File: src/rtl/flex_deserializer.sv
// Serial-to-parallel converter with early word termination and selectable bit order.
// Valid/ready backpressure on the serial input and on the parallel output.
module flex_deserializer #(
  parameter int DATA_BUS_WIDTH = 16,
  parameter bit MSB_FIRST      = 1'b1,
  parameter int LEN_WIDTH      = $clog2(DATA_BUS_WIDTH + 1)
) (
  input  logic                      clk_i,
  input  logic                      srst_i,
  input  logic                      data_i,
  input  logic                      data_val_i,
  input  logic                      data_last_i,
  output logic                      data_ready_o,
  output logic [DATA_BUS_WIDTH-1:0] deser_data_o,
  output logic [LEN_WIDTH-1:0]      deser_len_o,
  output logic                      deser_data_val_o,
  input  logic                      deser_data_ready_i
);

  localparam int W     = DATA_BUS_WIDTH;
  localparam int CNT_W = $clog2(W);

  typedef enum logic {COLLECT, PENDING} state_t;

  state_t                 state_q;
  logic [CNT_W-1:0]       cnt_q;
  logic [W-1:0]           buf_q;
  logic [W-1:0]           data_q;
  logic [LEN_WIDTH-1:0]   len_q;
  logic                   val_q;

  logic                   out_free;
  logic                   accept;
  logic                   complete;
  logic [CNT_W-1:0]       pos;
  logic [W-1:0]           word_d;
  logic [LEN_WIDTH-1:0]   word_len;

  assign out_free     = !val_q || deser_data_ready_i;
  assign data_ready_o = !srst_i && (state_q == COLLECT);
  assign accept       = data_val_i && data_ready_o;
  assign complete     = accept && ((cnt_q == CNT_W'(W - 1)) || data_last_i);
  assign pos          = MSB_FIRST ? (CNT_W'(W - 1) - cnt_q) : cnt_q;
  // In PENDING cnt_q still holds the last index, so this is the held word's length too.
  assign word_len     = LEN_WIDTH'(cnt_q) + LEN_WIDTH'(1);

  always_comb begin
    word_d      = buf_q;
    word_d[pos] = data_i;
  end

  always_ff @(posedge clk_i) begin
    if (srst_i) begin
      state_q <= COLLECT;
      cnt_q   <= '0;
      buf_q   <= '0;
      data_q  <= '0;
      len_q   <= '0;
      val_q   <= 1'b0;
    end else begin
      // A pop clears the output; a load at the same edge overrides it below.
      if (val_q && deser_data_ready_i) begin
        val_q  <= 1'b0;
        data_q <= '0;
        len_q  <= '0;
      end
      case (state_q)
        COLLECT: begin
          if (complete) begin
            if (out_free) begin
              data_q <= word_d;
              len_q  <= word_len;
              val_q  <= 1'b1;
              buf_q  <= '0;
              cnt_q  <= '0;
            end else begin
              buf_q   <= word_d;
              state_q <= PENDING;
            end
          end else if (accept) begin
            buf_q <= word_d;
            cnt_q <= cnt_q + CNT_W'(1);
          end
        end
        PENDING: begin
          if (out_free) begin
            data_q  <= buf_q;
            len_q   <= word_len;
            val_q   <= 1'b1;
            buf_q   <= '0;
            cnt_q   <= '0;
            state_q <= COLLECT;
          end
        end
        default: state_q <= COLLECT;
      endcase
    end
  end

  assign deser_data_o     = data_q;
  assign deser_len_o      = len_q;
  assign deser_data_val_o = val_q;

endmodule

File: config.mk
export PLATFORM = ihp-sg13g2
export DESIGN_NAME = flex_deserializer
export DESIGN_NICKNAME = d
export VERILOG_FILES = /design/src/rtl/flex_deserializer.sv
export SDC_FILE = /design/constraint.sdc
export NUM_CORES = 1
export LEC_CHECK = 0
export ABC_AREA = 1
export BUFFER_PORTS_ARGS = -buffer_cell sg13g2_buf_4
export CAP_MARGIN = 20
export CELL_PAD_IN_SITES_DETAIL_PLACEMENT = 0
export CELL_PAD_IN_SITES_GLOBAL_PLACEMENT = 1
export CORE_MARGIN = 17
export CORE_UTILIZATION = 41
export CTS_CLUSTER_DIAMETER = 100
export DETAILED_ROUTE_END_ITERATION = 16
export GPL_TIMING_DRIVEN = 0
export PLACE_DENSITY_LB_ADDON = 0.05
export SLEW_MARGIN = 25
export SYNTH_ARGS = -nofsm -noshare
export SYNTH_HDL_FRONTEND = slang
export SYNTH_SLANG_ARGS = --single-unit
File: constraint.sdc
create_clock -name clk_i -period 1.1 [get_ports clk_i]
set_input_delay 0.11 -clock clk_i [delete_from_list [all_inputs] [get_ports clk_i]]
set_output_delay 0.11 -clock clk_i [all_outputs]
set_load 0.03 [all_outputs]
File: ihp-sg13g2_excerpts/config.mk
# From ihp-sg13g2/config.mk (excerpt)
# The design's config.mk overrides what is set with ?=.
export DONT_USE_CELLS += \
sg13g2_lgcp_1 \
sg13g2_sighold \
sg13g2_slgcp_1 \
sg13g2_dfrbp_2
export IO_PLACER_V ?= Metal2
export IO_PLACER_H ?= Metal3
export MIN_ROUTING_LAYER    ?= Metal2
export MAX_ROUTING_LAYER    ?= Metal5
File: ihp-sg13g2_excerpts/tech.lef
# From ihp-sg13g2/lef/sg13g2_tech.lef (excerpt)
LAYER Metal1
  TYPE ROUTING ;
  DIRECTION HORIZONTAL ;
  PITCH 0.42 ;
  WIDTH 0.16 ;
END Metal1
LAYER Metal2
  TYPE ROUTING ;
  DIRECTION VERTICAL ;
  PITCH 0.48 ;
  WIDTH 0.20 ;
END Metal2
LAYER Metal3
  TYPE ROUTING ;
  DIRECTION HORIZONTAL ;
  PITCH 0.42 ;
  WIDTH 0.20 ;
END Metal3
LAYER Metal4
  TYPE ROUTING ;
  DIRECTION VERTICAL ;
  PITCH 0.48 ;
  WIDTH 0.20 ;
END Metal4
LAYER Metal5
  TYPE ROUTING ;
  DIRECTION HORIZONTAL ;
  PITCH 0.42 ;
  WIDTH 0.20 ;
END Metal5
# From ihp-sg13g2/lef/sg13g2_stdcell.lef (excerpt)
SITE CoreSite
  CLASS CORE ;
  SIZE 0.48 BY 3.78 ;
END CoreSite
File: ihp-sg13g2_excerpts/setRC.tcl
# From ihp-sg13g2/setRC.tcl (excerpt)
# kohm/um and pF/um, for estimates until the routed wires are extracted.
set_layer_rc -layer Metal2 -resistance 2.53519E-03 -capacitance 1.69121E-04
set_layer_rc -layer Metal3 -resistance 1.54329E-03 -capacitance 1.82832E-04
set_layer_rc -layer Metal4 -resistance 6.31424E-04 -capacitance 1.66454E-04
set_layer_rc -layer Metal5 -resistance 6.84051E-04 -capacitance 8.57431E-05
set_wire_rc -signal -resistance 2.07259E-03 -capacitance 1.73072E-04
set_wire_rc -clock -resistance 2.48603E-03 -capacitance 1.44812E-04
File: ihp-sg13g2_excerpts/cells.lib
/* Excerpt of the cell library that the flow read, with its values unchanged. It holds, for a
   selection of cell families, the type with the most instances after synthesis of run 1. Some cells
   of the worst setup path after layout of run 1 are included. Delay tables are given for some arcs
   of that path, cut to the rows and columns near its slews and loads. Everything else is left out.
   */
/* ihp-sg13g2/lib/sg13g2_stdcell_typ_1p20V_25C.lib */
library (sg13g2_stdcell_typ_1p20V_25C) {
  delay_model : table_lookup;
  capacitive_load_unit (1,pf);
  leakage_power_unit : "1pW";
  time_unit : "1ns";
  voltage_unit : "1V";
  nom_temperature : 25;
  nom_voltage : 1.2;
  operating_conditions (sg13g2_stdcell_typ_1p20V_25C) {
    process : 1;
    temperature : 25;
    voltage : 1.2;
  }
  lu_table_template (TIMING_DELAY_7x7ds1) {
    variable_1 : input_net_transition;
    variable_2 : total_output_net_capacitance;
  }
  cell (sg13g2_a21oi_1) {
    area : 9.072;
    cell_leakage_power : 114.477;
    pin (Y) {
      direction : "output";
      function : "!((A1*A2)+B1)";
      timing () {
        related_pin : "A1";
        timing_sense : negative_unate;
        timing_type : combinational;
        cell_rise (TIMING_DELAY_7x7ds1) {
          index_1 ("0.0186, 0.0966");
          index_2 ("0.001, 0.0234, 0.039");
          values ( \
            "0.0469102, 0.178703, 0.268736", \
            "0.0726478, 0.211162, 0.301619" \
          );
        }
      }
    }
    pin (A1) {
      direction : "input";
      capacitance : 0.00301392;
    }
    pin (A2) {
      direction : "input";
      capacitance : 0.00304949;
    }
    pin (B1) {
      direction : "input";
      capacitance : 0.00287829;
    }
  }
  cell (sg13g2_buf_16) {
    area : 45.36;
    pin (X) {
      direction : "output";
      function : "A";
      timing () {
        related_pin : "A";
        timing_sense : positive_unate;
        timing_type : combinational;
        cell_fall (TIMING_DELAY_7x7ds1) {
          index_1 ("0.0186, 0.0966");
          index_2 ("0.001, 0.3744");
          values ( \
            "0.0631229, 0.12956", \
            "0.100157, 0.167888" \
          );
        }
      }
    }
    pin (A) {
      direction : "input";
      capacitance : 0.0170499;
    }
  }
  cell (sg13g2_buf_8) {
    area : 23.5872;
    pin (X) {
      direction : "output";
      function : "A";
      timing () {
        related_pin : "A";
        timing_sense : positive_unate;
        timing_type : combinational;
        cell_fall (TIMING_DELAY_7x7ds1) {
          index_1 ("0.0186, 0.0966");
          index_2 ("0.001, 0.1872, 0.312");
          values ( \
            "0.0630408, 0.128584, 0.164302", \
            "0.100198, 0.166951, 0.202729" \
          );
        }
      }
    }
    pin (A) {
      direction : "input";
      capacitance : 0.00856578;
    }
  }
  cell (sg13g2_dfrbpq_1) {
    area : 48.9888;
    cell_leakage_power : 510.516;
    pin (Q) {
      direction : "output";
      function : "IQ";
    }
    pin (CLK) {
      direction : "input";
      capacitance : 0.00276968;
    }
    pin (D) {
      direction : "input";
      capacitance : 0.00141962;
    }
    pin (RESET_B) {
      direction : "input";
      capacitance : 0.00508666;
    }
    ff (IQ,IQN) {
      clear : "RESET_B'";
      clocked_on : "CLK";
      next_state : "D";
    }
  }
  cell (sg13g2_dfrbpq_2) {
    area : 50.8032;
    pin (Q) {
      direction : "output";
      function : "IQ";
      timing () {
        related_pin : "CLK";
        timing_sense : non_unate;
        timing_type : rising_edge;
        cell_fall (TIMING_DELAY_7x7ds1) {
          index_1 ("0.0186, 0.0966");
          index_2 ("0.001, 0.0468");
          values ( \
            "0.166796, 0.229169", \
            "0.204373, 0.266674" \
          );
        }
      }
    }
    pin (CLK) {
      direction : "input";
      capacitance : 0.00277906;
    }
    pin (D) {
      direction : "input";
      capacitance : 0.00142328;
    }
    pin (RESET_B) {
      direction : "input";
      capacitance : 0.00513072;
    }
    ff (IQ,IQN) {
      clear : "RESET_B'";
      clocked_on : "CLK";
      next_state : "D";
    }
  }
  cell (sg13g2_nand2_1) {
    area : 7.2576;
    cell_leakage_power : 81.2456;
    pin (Y) {
      direction : "output";
      function : "!(A*B)";
    }
    pin (A) {
      direction : "input";
      capacitance : 0.00288593;
    }
    pin (B) {
      direction : "input";
      capacitance : 0.00297812;
    }
  }
  cell (sg13g2_nand2_2) {
    area : 10.8864;
    pin (Y) {
      direction : "output";
      function : "!(A*B)";
      timing () {
        related_pin : "A";
        timing_sense : negative_unate;
        timing_type : combinational;
        cell_rise (TIMING_DELAY_7x7ds1) {
          index_1 ("0.0186, 0.0966");
          index_2 ("0.001, 0.0468, 0.078");
          values ( \
            "0.0204448, 0.0866931, 0.130066", \
            "0.0389719, 0.129352, 0.17423" \
          );
        }
      }
    }
    pin (A) {
      direction : "input";
      capacitance : 0.00559162;
    }
    pin (B) {
      direction : "input";
      capacitance : 0.00571313;
    }
  }
  cell (sg13g2_nor2_2) {
    area : 10.8864;
    pin (Y) {
      direction : "output";
      function : "!(A+B)";
      timing () {
        related_pin : "A";
        timing_sense : negative_unate;
        timing_type : combinational;
        cell_rise (TIMING_DELAY_7x7ds1) {
          index_1 ("0.0186, 0.0966, 0.174");
          index_2 ("0.001, 0.0234");
          values ( \
            "0.0393946, 0.106203", \
            "0.0627281, 0.136898", \
            "0.0745904, 0.16073" \
          );
        }
      }
    }
    pin (A) {
      direction : "input";
      capacitance : 0.00580332;
    }
    pin (B) {
      direction : "input";
      capacitance : 0.00560432;
    }
  }
}
Yosys cells after proc, flatten, opt, wreduce, memory -nomap -nowiden. Cells that the tools add are included.

Register bits: 43. Bits in latches: 0. Memory bits (writable): 0. Memory bits (read-only): 0. Bits of input ports: 6. Output and inout bits: 23. Logic and storage cells: 53. Memories: 0.

$add $sub $neg: 3. Multipliers: 0. Div/mod/pow operators: 0. $lt $le $gt $ge: 2. Equal/unequal tests: 3. Shift-type cells: 0. Mux-type cells: 28. Bitwise gates (word level): 1. Reduce and logical (&&, ||, !) cells: 10.

Operators with widths (count): $mux W16 (8); $pmux W16 S2 (2); $bwmux W16 (1); $mux W5 (3); $mux W4 (3); $pmux W5 S2 (1); $pmux W4 S2 (1); $mux W1 (6); $add A4 B1 Y5 const B (1); $logic_and A1 B1 Y1 (5); $lt A4 B5 Y1 const B (1); $add A4 B1 Y4 const B (1); $demux W1 S4 (1); $eq A4 B4 Y1 const B (1); $ge A4 B1 Y1 const B (1); $pmux W1 S2 (2); $sub A4 B4 Y4 const A (1); $ne A3 B3 Y1 const B (1); $logic_not A1 Y1 (2); $logic_or A1 B1 Y1 (2); $ne A2 B1 Y1 const B (1); $reduce_and A2 Y1 (1); $not A1 Y1 (1).

Longest topological paths before layout. Gate-level depths: netlist of run 1.

Depth in word-level cells: 9. Depth in mapped cells: 10. Gate-level depth less buffers: 10.

Worst setup path before layout of run 1. OpenSTA, ideal clock, no wires.

Path type: register to register. From: reg val_q (netlist: deser_data_val_o). To: reg data_q[0] (netlist: deser_data_o[0]). Setup time: 0.126 ns. Arrival: 1.050 ns. Data required time: 0.974 ns. Path slack: -0.076 ns. Stages on the path, launching flop included: 8. Path buffers: 1. Clock period less this slack: 1.176 ns. Cells stage by stage: dfrbpq_1 > inv_1 > nor2_1 > inv_1 > nor2_1 > buf_1 > a22oi_1 > a21oi_1.

Cells in the longest elaborated chain, start to end: 5. Elaborated cells on any way between the ends: 8. Classes of those cells: mux (5); reduce/logical (3).

Ends and longest elaborated chain: start, declared (RTL line 30) `logic val_q;`; start signal, assigned (RTL line 59) `val_q <= 1'b0;`; start signal, assigned (RTL line 63) `val_q <= 1'b0;`; start signal, assigned (RTL line 73) `val_q <= 1'b1;`; $logic_and A1 B1 Y1 or $logic_not A1 Y1 (tied branches) (RTL line 62, 39); $mux W16 or $logic_or A1 B1 Y1 (tied branches) (RTL line 62, 39); $mux W16 (RTL line 70) `if (out_free) begin`; $mux W16 (RTL line 69) `if (complete) begin`; $pmux W16 S2 * (RTL line 67) `case (state_q)`; end signal, assigned (RTL line 71) `data_q <= word_d;`; end signal, assigned (RTL line 87) `data_q <= buf_q;`; end, declared (RTL line 28) `logic [W-1:0] data_q;`.

Mark *: on every way between the ends. The rest lies on a longest branch, timed or not. A chain may end at the register's enable or synchronous reset.

Final worst setup path of run 1.
From: reg state_q. To: reg data_q[15] (netlist: deser_data_o[15]).

Cells in the longest elaborated chain, start to end: 6.

Ends and longest elaborated chain: start, declared (RTL line 25) `state_t state_q;`; start signal, assigned (RTL line 54) `state_q <= COLLECT;`; start signal, assigned (RTL line 78) `state_q <= PENDING;`; start signal, assigned (RTL line 92) `state_q <= COLLECT;`; $not A1 Y1; $logic_and A1 B1 Y1 (RTL line 40) `assign data_ready_o = !srst_i && (state_q == COLLECT);`; $logic_and A1 B1 Y1 (RTL line 41) `assign accept = data_val_i && data_ready_o;`; $logic_and A1 B1 Y1 (RTL line 42) `assign complete = accept && ((cnt_q == CNT_W'(W - 1)) || data_last_i);`; $mux W16 (RTL line 69); $pmux W16 S2 * (RTL line 67).

Marks and branches as above.

Cells and area after synthesis of run 1, for the excerpt's cell types.
Cells by type: nand2_1 (count 99, area of all instances 718.5 um^2); a21oi_1 (count 52, area of all instances 471.7 um^2); dfrbpq_1 (count 43, area of all instances 2106.5 um^2); nand2_2 (count 2, area of all instances 21.8 um^2); nor2_2 (count 2, area of all instances 21.8 um^2); types not in the excerpt (13) (count 132, area of all instances 1126.1 um^2); all cells (count 330, area of all instances 4466.4 um^2).

Slew, load and delay along the final worst setup path of run 1. Extracted parasitics: loads include the wires, and delays are computed at the effective capacitance, not at the whole load.

Path type: register to register. Clock arrival at the launching flip-flop: 0.2355 ns.

Arc by arc: dfrbpq_2 (timing arc CLK->Q, edges rise->fall, wire delay to the input 0.0000 ns, input slew 0.0459 ns, output load 0.0198 pF, arc delay 0.2054 ns, arrival at the output 0.4408 ns); nor2_2 (timing arc B->Y, edges fall->rise, wire delay to the input 0.0002 ns, input slew 0.0429 ns, output load 0.0094 pF, arc delay 0.0646 ns, arrival at the output 0.5057 ns); nand2_2 (timing arc B->Y, edges rise->fall, wire delay to the input 0.0000 ns, input slew 0.0652 ns, output load 0.0146 pF, arc delay 0.0796 ns, arrival at the output 0.5853 ns); buf_1 (timing arc A->X, edges fall->fall, wire delay to the input 0.0001 ns, input slew 0.0570 ns, output load 0.0117 pF, arc delay 0.0955 ns, arrival at the output 0.6809 ns); nor2_2 (timing arc A->Y, edges fall->rise, wire delay to the input 0.0003 ns, input slew 0.0456 ns, output load 0.0136 pF, arc delay 0.0864 ns, arrival at the output 0.7676 ns); nand2_2 (timing arc A->Y, edges rise->fall, wire delay to the input 0.0002 ns, input slew 0.0750 ns, output load 0.0267 pF, arc delay 0.1076 ns, arrival at the output 0.8754 ns); buf_8 (timing arc A->X, edges fall->fall, wire delay to the input 0.0005 ns, input slew 0.0961 ns, output load 0.0296 pF, arc delay 0.1102 ns, arrival at the output 0.9860 ns); buf_16 (timing arc A->X, edges fall->fall, wire delay to the input 0.0003 ns, input slew 0.0285 ns, output load 0.0636 pF, arc delay 0.0786 ns, arrival at the output 1.0649 ns); nand2_2 (timing arc A->Y, edges fall->rise, wire delay to the input 0.0017 ns, input slew 0.0274 ns, output load 0.0069 pF, arc delay 0.0314 ns, arrival at the output 1.0980 ns); nand3_1 (timing arc A->Y, edges rise->fall, wire delay to the input 0.0001 ns, input slew 0.0354 ns, output load 0.0073 pF, arc delay 0.0884 ns, arrival at the output 1.1865 ns); a21oi_1 (timing arc A1->Y, edges fall->rise, wire delay to the input 0.0001 ns, input slew 0.0858 ns, output load 0.0039 pF, arc delay 0.0867 ns, arrival at the output 1.2733 ns).

Arrival: 1.2734 ns. Data required time: 1.2050 ns. Path slack: -0.0683 ns.

==> impl_metrics.tcl, run 1 <==
set metrics [dict create \
    die_h_um 138.4 \
    core_area_um2 10580 \
    period_minus_slack_ps 1168 \
    multiInputGateArea_um2 2332 \
    rr_endpoint "deser_data_o[15]" \
    yosysWarnings 1 \
    crit_chain "nor2_2 -> nand2_2 -> buf_1 -> nor2_2 -> nand2_2 -> buf_8 -> buf_16 -> nand2_2 -> nand3_1 -> a21oi_1" \
    cp.arrival_ps 1270 \
    clk_latency_ps 240 \
    finalHoldViolCount 0 \
    relSlewSlack_pct 90.29 \
    fin_ws_ps -68.34 \
    nNetsFinal 474 \
    yosys-top-cells-count "99 x nand2_1, 52 x a21oi_1, 43 x dfrbpq_1, 30 x nor2_1, 25 x o21ai_1" \
    path_clk_slew_ps 50 \
    pwr_density_cell_nw_per_um2 525.7 \
    ant_nets 0 \
    tightest_slew_ps 243.4 \
    firstDrtPassIters 4 \
    cts_buffers 9 \
    cp_common_cell "nand2_2" \
    antenna_cells 0 \
    tns_ps -463.6 \
    drc 0 \
    overflow 0 \
    synth_most_common_cell "nand2_1" \
    cts_tree "built" \
    drv_fanout 0 \
    reg2reg_from "state_q" \
    peakVddDrop_mv 4.831 \
    grt_pass1_vias 2641 \
    crit_path_start_kind "flip-flop" \
    drtIter0Drc 228 \
    max_freq_mhz 855.9 \
    place_area_um2 5307 \
    fin_skew_ps 6.243 \
    min_path_type "input pin to flip-flop" \
    power.leakage_nw 298.6 \
    drv_cap 0 \
    vias 2664 \
    ioPinCount 29 \
    path_max_fanout 8 \
    cts-htree-levels 3 \
    layout-drive-gt1-share_pct 26.64 \
    rsz0062_at_grt "yes" \
    gp_congestion 0.4644 \
    yosys.area.top_type "dfrbpq_1" \
    r2r_slack_ps -70 \
    critical_path.startpoint "state_q" \
    die_w_um 138.4 \
    start_util_pct 42.22 \
    failed_checks "negative setup slack" \
    yosys-top-cells-area "dfrbpq_1 47%, nand2_1 16%, a21oi_1 11%, o21ai_1 5.1%, nor2_1 4.9%" \
    worstPathRequired_ps 1210 \
    ys_ff_latch 43 \
    ff2ff_path_depth 10 \
    drv_slew 0 \
    crit_path_top_delay_cell "dfrbpq_2" \
    setup_viol 26 \
    syn_avg_cell_area_um2 13.54 \
    seqCellArea_um2 2117 \
    cts_buffer_depth 2 \
    antenna_found_initial 0 \
    crit_type "flip-flop to flip-flop" \
    wl_um 11480 \
    place.detailed.hpwl_um 8036 \
    cp-endpoint "deser_data_o[15]" \
    synth_cells 330 \
    cp-end-kind "flip-flop" \
    synthToLayoutAreaGrowth_pct 41.80 \
    die-area_um2 19150 \
    tap_cells 0 \
    cp_slowest_stage_delay_ps 210 \
    cts_root_buffer "buf_4" \
    fin_area_um2 6334 \
    row_count 27 \
    synth_cell_types 18 \
    ys_seq_area_share_pct 47.16 \
    synth_area_um2 4467 \
    port_buffers 27 \
    yosys.area.top_type_share_pct 47.16 \
    grtUsageTotal_pct 8.525 \
    grt_pass1_wl_um 17940 \
    viasPerCell 5.632 \
    synthFlopType "dfrbpq_1" \
    nFillCells 606 \
    clock-sinks 43 \
    status "complete, but fails checks" \
    post-route-period-util_pct 106.2 \
    post_drt_wl_per_cell_um 24.27 \
    grt_max_degree 9 \
]
worst max-delay path, delay by kind of cell (launching register included):
family                 cells  cell delay [ps]
AOI/OAI and AO/OA          1               90
buffers and inverters      3              290
DFF                        1              210
and+or+nand+nor            6              460
layout make-up:
| class | count | share of cell area [%] |
|---|---|---|
| timing repair buffer | 85 | 17.47 |
| buffer | 15 | 3.323 |
| sequential | 43 | 33.43 |
| clock inverter | 5 | 0.4297 |
| clock buffer | 11 | 2.292 |
| tie | 43 | 4.927 |
| multi-input combinational | 257 | 36.81 |
| inverter | 14 | 1.318 |
cells by family after synthesis:
family / Yosys count / share of synthesized area [%]
flip-flops: 43 / 47.16
buffers and inverters: 29 / 4.631
AND/OR/NAND/NOR: 163 / 28.19
AO/OA/AOI/OAI: 93 / 19.53
other: 1 / 0.1625
XOR/XNOR: 1 / 0.3250
routing by layer:
metal	wire, um	track usage [%]	vias up
Metal1	-	-	1384
Metal2	5693	21.93	1196
Metal4	779	0.1702	2
Metal3	4964	13.13	82
Metal5	42	0	-
per-stage QoR:
stage	hold slack [ps]	total power [mW]	utilization (%)	cells	setup WS [ps]
2_1_floorplan	231.3	2.440	-	372	-45.57
3_3_place_gp	249.6	2.542	48.99	399	-388.0
3_5_place_dp	227.3	2.558	50.15	416	-672.0
4_1_cts	9.612	3.314	56.55	462	-4.659
5_1_grt	10.65	3.455	59.86	473	-132.0
6_report	9.124	3.330	59.86	473	-68.34
worst min path at each step:
stage               slack, ps  startpoint         endpoint  cells after the start
finish                      9      srst_i  deser_data_o[8]                      2
global route               10      srst_i  deser_data_o[8]                      2
CTS                        10      srst_i  deser_data_o[8]                      2
detailed placement        230      srst_i  deser_data_o[7]                      2
global placement          250      srst_i  deser_data_o[9]                      2
floorplan                 230      srst_i  deser_data_o[5]                      2
state kept, by name (all words and copies together) (netlist names):
name	cells
buf_q	16
deser_data_o	16
deser_len_o	5
cnt_q	4
deser_data_val_o	1
state_q	1
layout by cell type (no fill, tap or decap), drive strengths merged:
cell type    count
inv             19
a22oi           16
dlygate4sd3      1
xnor2            1
or2              1
nor2            32
tiehi           43
dfrbpq          43
o21ai           25
nand2          101
buf            110
nand2b          14
nand3           14
a21oi           52
nor3             1
what timing repair did:
action / in CTS / in global routing
setup buffers: 30 / 14
hold buffers: 1 / 0
gates cloned: 0 / 0
pin swaps: 10 / 22
setup endpoints to repair: 39 / 42
hold endpoints to repair: 1 / 0
gates resized for setup: 56 / 48
report_power, final:
part	switching [mW]	total, mW	internal [mW]
Combinational	0.221	0.391	0.170
Sequential	0.0331	2.23	2.19
Clock	0.377	0.712	0.335
(Power assumes the default switching activity.)
==> inputs of run 2 (changes only) <==
--- a/config.mk
+++ b/config.mk
@@ -16,6 +16,7 @@
 export DETAILED_ROUTE_END_ITERATION = 16
 export GPL_TIMING_DRIVEN = 0
 export PLACE_DENSITY_LB_ADDON = 0.05
+export SKIP_LAST_GASP = 1
 export SLEW_MARGIN = 25
 export SYNTH_ARGS = -nofsm -noshare
 export SYNTH_HDL_FRONTEND = slang
==> impl_metrics.tcl, run 2 (synthesized netlist as in run 1, its figures left out) <==
set metrics [dict create \
    status "complete, but fails checks" \
    failed_checks "negative setup slack" \
    hold_depth 2 \
    power_frac_comb_pct 11.8 \
    switching_share_pct 18.88 \
    overflow 0 \
    hold_end "deser_data_o[8]" \
    wl_um 11450 \
    place_area_um2 5307 \
    worstHoldStart "srst_i" \
    cp_top_family "simple AND/OR/NAND/NOR gates" \
    drtIter0Drc 240 \
    fin_ws_ps -70.53 \
    port_buffers 27 \
    clock-sinks 43 \
    vias 2652 \
    path_clk_slew_ps 50 \
    period_minus_slack_ps 1171 \
    tap_cells 0 \
    synthToLayoutAreaGrowth_pct 41.75 \
    final_common_cell "nand2_1" \
    peakVddDrop_mv 4.830 \
    crit_path_top_delay_cell "dfrbpq_2" \
    grt_pass1_wl_um 17940 \
    rr_endpoint "deser_data_o[15]" \
    cts-htree-levels 3 \
    drv_fanout 0 \
    drv_slew 0 \
    finalHoldViolCount 0 \
    crit_path_start_kind "flip-flop" \
    pwr-share-seq_pct 66.9 \
    fin_skew_ps 6.341 \
    antenna_cells 0 \
    die-area_um2 19150 \
    gp_congestion 0.4644 \
    post_drt_wl_per_cell_um 24.20 \
    grt_max_degree 9 \
    antenna_found_initial 0 \
    die_h_um 138.4 \
    drv_cap 0 \
    reg2reg_from "state_q" \
    ff2ff_path_depth 10 \
    clk_latency_ps 230 \
    relSlewSlack_pct 89.63 \
    min_path_type "input pin to flip-flop" \
    path_max_fanout 8 \
    ioPinCount 29 \
    die_w_um 138.4 \
    layout-drive-gt1-share_pct 26.43 \
    pwr_density_cell_nw_per_um2 525.4 \
    setup_viol 29 \
    core_area_um2 10580 \
    wl_metal4_um 431 \
    r2r_slack_ps -70 \
    tns_ps -598.4 \
    p_sw_uw 628.2 \
    place.detailed.hpwl_um 8036 \
    drc 0 \
    nFillCells 607 \
    row_count 27 \
    clkPwrFrac_pct 21.3 \
    worst-path-buf-inv 3 \
    crit_chain "nor2_2 -> nand2_2 -> buf_1 -> nor2_2 -> nand2_2 -> buf_8 -> buf_16 -> nand2_2 -> nand3_1 -> a21oi_1" \
    firstDrtPassIters 4 \
    cts_buffer_depth 2 \
    final_cell_mix "75 x nand2_1, 46 x buf_1, 43 x tiehi" \
    cts_buffers 9 \
    max_freq_mhz 854.3 \
    cp_common_cell "nand2_2" \
    fin_area_um2 6332 \
    grt_pass1_vias 2641 \
    start_util_pct 42.22 \
    ant_nets 0 \
    nNetsFinal 474 \
    viasPerCell 5.607 \
    crit_type "flip-flop to flip-flop" \
    post-route-period-util_pct 106.4 \
    rsz0062_at_grt "yes" \
    cp.arrival_ps 1270 \
    cts_tree "built" \
    holdWs_ps 16.07 \
    power.leakage_nw 298.5 \
    tightest_slew_ps 260.0 \
    wl_metal3_um 4931 \
    metal2Wirelength_um 6084 \
    cts_root_buffer "buf_4" \
    cp-end-kind "flip-flop" \
    intPower_mw 2.699 \
    grtUsageTotal_pct 8.525 \
    cp_slowest_stage_delay_ps 210 \
    worstPathRequired_ps 1200 \
]
## run 2: stage by stage
step	utilization, %	setup slack, ps	std cells	power, mW
2_1_floorplan	-	-45.57	372	2.440
3_3_place_gp	48.99	-388.0	399	2.542
3_5_place_dp	50.15	-672.0	416	2.558
4_1_cts	56.55	-4.659	462	3.314
5_1_grt	59.84	-132.0	473	3.455
6_report	59.84	-70.53	473	3.327
## run 2: worst max-delay path by stage
| stage | depth (start not counted) | to | slack [ps] | start |
|---|---|---|---|---|
| 2_1_floorplan | 7 | deser_data_o[3] | -50 | state_q |
| 3_3_place_gp | 8 | buf_q[10] | -390 | cnt_q[2] |
| 3_5_place_dp | 11 | deser_data_o[3] | -670 | srst_i |
| 4_1_cts | 8 | deser_data_o[10] | -5 | cnt_q[0] |
| 5_1_grt | 10 | deser_data_o[15] | -130 | state_q |
| 6_report | 10 | deser_data_o[15] | -70 | state_q |
## run 2: final cells by class
type / count / area, um^2 / area share (%)
clock buffer: 11 / 145.2 / 2.292
timing repair buffer: 85 / 1105 / 17.45
clock inverter: 5 / 27.22 / 0.4298
tie: 43 / 312.1 / 4.928
multi-input combinational: 257 / 2332 / 36.82
buffer: 15 / 210.5 / 3.324
inverter: 14 / 83.46 / 1.318
sequential: 43 / 2117 / 33.44
## run 2: worst register-to-register path: stages (launching register included)
cell and delay, ps:
dfrbpq_2 210, nor2_2 60, nand2_2 80, buf_1 100, nor2_2 90, nand2_2 100
buf_8 110, buf_16 80, nand2_2 30, nand3_1 90, a21oi_1 90
## run 2: what timing repair did
action	in CTS	in global routing
gates cloned	0	0
setup buffers	30	14
hold buffers	1	0
endpoints found under the setup margin	39	42
gates resized for setup	56	47
endpoints found under the hold margin	1	0
pin swaps	10	21
## run 2: metal layers
metal | part of all wire [%] | track usage, % | vias to the layer above
Metal5 | 0 | 0 | -
Metal3 | 43 | 13.13 | 61
Metal4 | 3.8 | 0.1702 | 0
Metal2 | 53 | 21.93 | 1207
Metal1 | - | - | 1384
## run 2: power by group through the flow
stage               Clock (mW)  Sequential, mW  Combinational [mW]
global route             0.796            2.23               0.428
floorplan                    0            2.27               0.168
detailed placement           0            2.25               0.304
CTS                      0.738            2.23               0.349
global placement             0            2.25               0.289
finish                   0.708            2.23               0.392
==> inputs of run 3 (changes only) <==
--- a/config.mk
+++ b/config.mk
@@ -16,6 +16,7 @@
 export DETAILED_ROUTE_END_ITERATION = 16
 export GPL_TIMING_DRIVEN = 0
 export PLACE_DENSITY_LB_ADDON = 0.05
+export SKIP_CTS_REPAIR_TIMING = 1
 export SKIP_LAST_GASP = 1
 export SLEW_MARGIN = 25
 export SYNTH_ARGS = -nofsm -noshare
==> impl_metrics.tcl, run 3 (synthesized netlist as in run 1, its figures left out) <==
set metrics [dict create \
    status "complete, but fails checks" \
    failed_checks "negative setup slack" \
    pwr_density_cell_nw_per_um2 530.5 \
    ioPinCount 29 \
    path_max_fanout 8 \
    worstPathRequired_ps 1200 \
    peakVddDrop_mv 5.016 \
    relSlewSlack_pct 88.70 \
    intPower_mw 2.695 \
    grt_pass1_vias 2517 \
    tightest_slew_ps 283.5 \
    start_util_pct 42.22 \
    post-route-period-util_pct 104.7 \
    period_minus_slack_ps 1152 \
    post_drt_wl_per_cell_um 24.11 \
    final_common_cell "nand2_1" \
    antenna_cells 0 \
    firstDrtPassIters 4 \
    finalHoldViolCount 0 \
    final_util_pct 59.10 \
    grt_max_degree 9 \
    power_frac_comb_pct 11.6 \
    row_count 27 \
    fin_ws_ps -52.16 \
    cp.arrival_ps 1250 \
    port_buffers 27 \
    die_w_um 138.4 \
    drtIter0Drc 223 \
    ff2ff_path_depth 10 \
    cp-end-kind "flip-flop" \
    wl_um 11350 \
    vias 2641 \
    cp_slowest_stage_delay_ps 210 \
    antenna_found_initial 0 \
    cts_buffers 9 \
    grt_pass1_wl_um 16820 \
    reg2reg_from "cnt_q[1]" \
    hold_depth 2 \
    fin_skew_ps 9.329 \
    cts-htree-levels 3 \
    cts_tree "built" \
    path_clk_slew_ps 50 \
    tns_ps -173.2 \
    p_sw_uw 622.9 \
    rr_endpoint "deser_data_o[15]" \
    grtUsageTotal_pct 7.996 \
    crit_chain "nand2_2 -> nor2_2 -> nor2_2 -> nor2_2 -> nand2_2 -> buf_8 -> buf_16 -> nand2_2 -> nand3_1 -> a21oi_1" \
    tap_cells 0 \
    switching_share_pct 18.77 \
    drv_cap 0 \
    synthToLayoutAreaGrowth_pct 40.01 \
    min_path_type "input pin to flip-flop" \
    overflow 0 \
    drv_slew 0 \
    clk_latency_ps 230 \
    die_h_um 138.4 \
    crit_path_start_kind "flip-flop" \
    worstHoldStart "srst_i" \
    power.leakage_nw 302.6 \
    cp_top_family "simple AND/OR/NAND/NOR gates" \
    crit_path_top_delay_cell "dfrbpq_2" \
    crit_type "flip-flop to flip-flop" \
    pwr-share-seq_pct 67.1 \
    setup_viol 13 \
    viasPerCell 5.607 \
    die-area_um2 19150 \
    drv_fanout 0 \
    ant_nets 0 \
    worst-path-buf-inv 2 \
    r2r_slack_ps -50 \
    final_cell_mix "76 x nand2_1, 45 x buf_1, 45 x a21oi_1" \
    fin_area_um2 6254 \
    place_area_um2 5307 \
    clock-sinks 43 \
    drc 0 \
    core_area_um2 10580 \
    cts_buffer_depth 2 \
    gp_congestion 0.4644 \
    nNetsFinal 472 \
    cts_root_buffer "buf_4" \
    rsz0062_at_grt "yes" \
    max_freq_mhz 867.9 \
    place.detailed.hpwl_um 8036 \
    layout-drive-gt1-share_pct 25.48 \
    clkPwrFrac_pct 21.3 \
    hold_end "deser_data_o[8]" \
]
run 3: changes by cell type in the layout (fill, tap and decap cells not counted), sizes merged:
cell	previous run	this run
buf	110	108
run 3: how the worst max path moves through the flow:
stage	startpoint	end	slack, ps	cells after the start
3_5_place_dp	srst_i	deser_data_o[3]	-670	11
2_1_floorplan	state_q	deser_data_o[3]	-50	7
5_1_grt	cnt_q[0]	deser_data_o[2]	-140	8
6_report	cnt_q[1]	deser_data_o[15]	-50	10
4_1_cts	state_q	buf_q[9]	-610	9
3_3_place_gp	cnt_q[2]	buf_q[10]	-390	8
run 3: per-layer routing:
layer	track usage (%)	wire length (um)	up-vias	part of all wire (%)
Metal1	-	-	1374	-
Metal2	20.05	5463	1166	48
Metal5	0	46	-	0.41
Metal3	12.81	4928	97	43
Metal4	0	916	4	8.1
run 3: per-stage QoR:
| step | setup slack [ps] | std cells | hold WS [ps] | power, mW |
|---|---|---|---|---|
| after floorplan | -45.57 | 372 | 231.3 | 2.440 |
| after global placement | -388.0 | 399 | 249.6 | 2.542 |
| after detailed placement | -672.0 | 416 | 227.3 | 2.558 |
| after CTS | -614.6 | 432 | -20.72 | 3.268 |
| after global routing | -138.5 | 471 | 10.06 | 3.444 |
| final | -52.16 | 471 | 20.45 | 3.318 |
run 3: power by group through the flow:
stage                     clock network [mW]  registers [mW]  logic (mW)
after detailed placement                   0            2.25       0.304
after global routing                   0.792            2.23       0.422
after global placement                     0            2.25       0.289
final                                  0.706            2.23       0.385
after CTS                              0.738            2.22       0.306
after floorplan                            0            2.27       0.168
run 3: cell type report:
cell class	instances	area, um^2
fill	608	4327
multi-input combinational	257	2308
sequential	43	2117
timing repair buffer	83	1051
tie	43	312.1
buffer	15	208.7
clock buffer	11	145.2
inverter	14	85.28
clock inverter	5	27.22
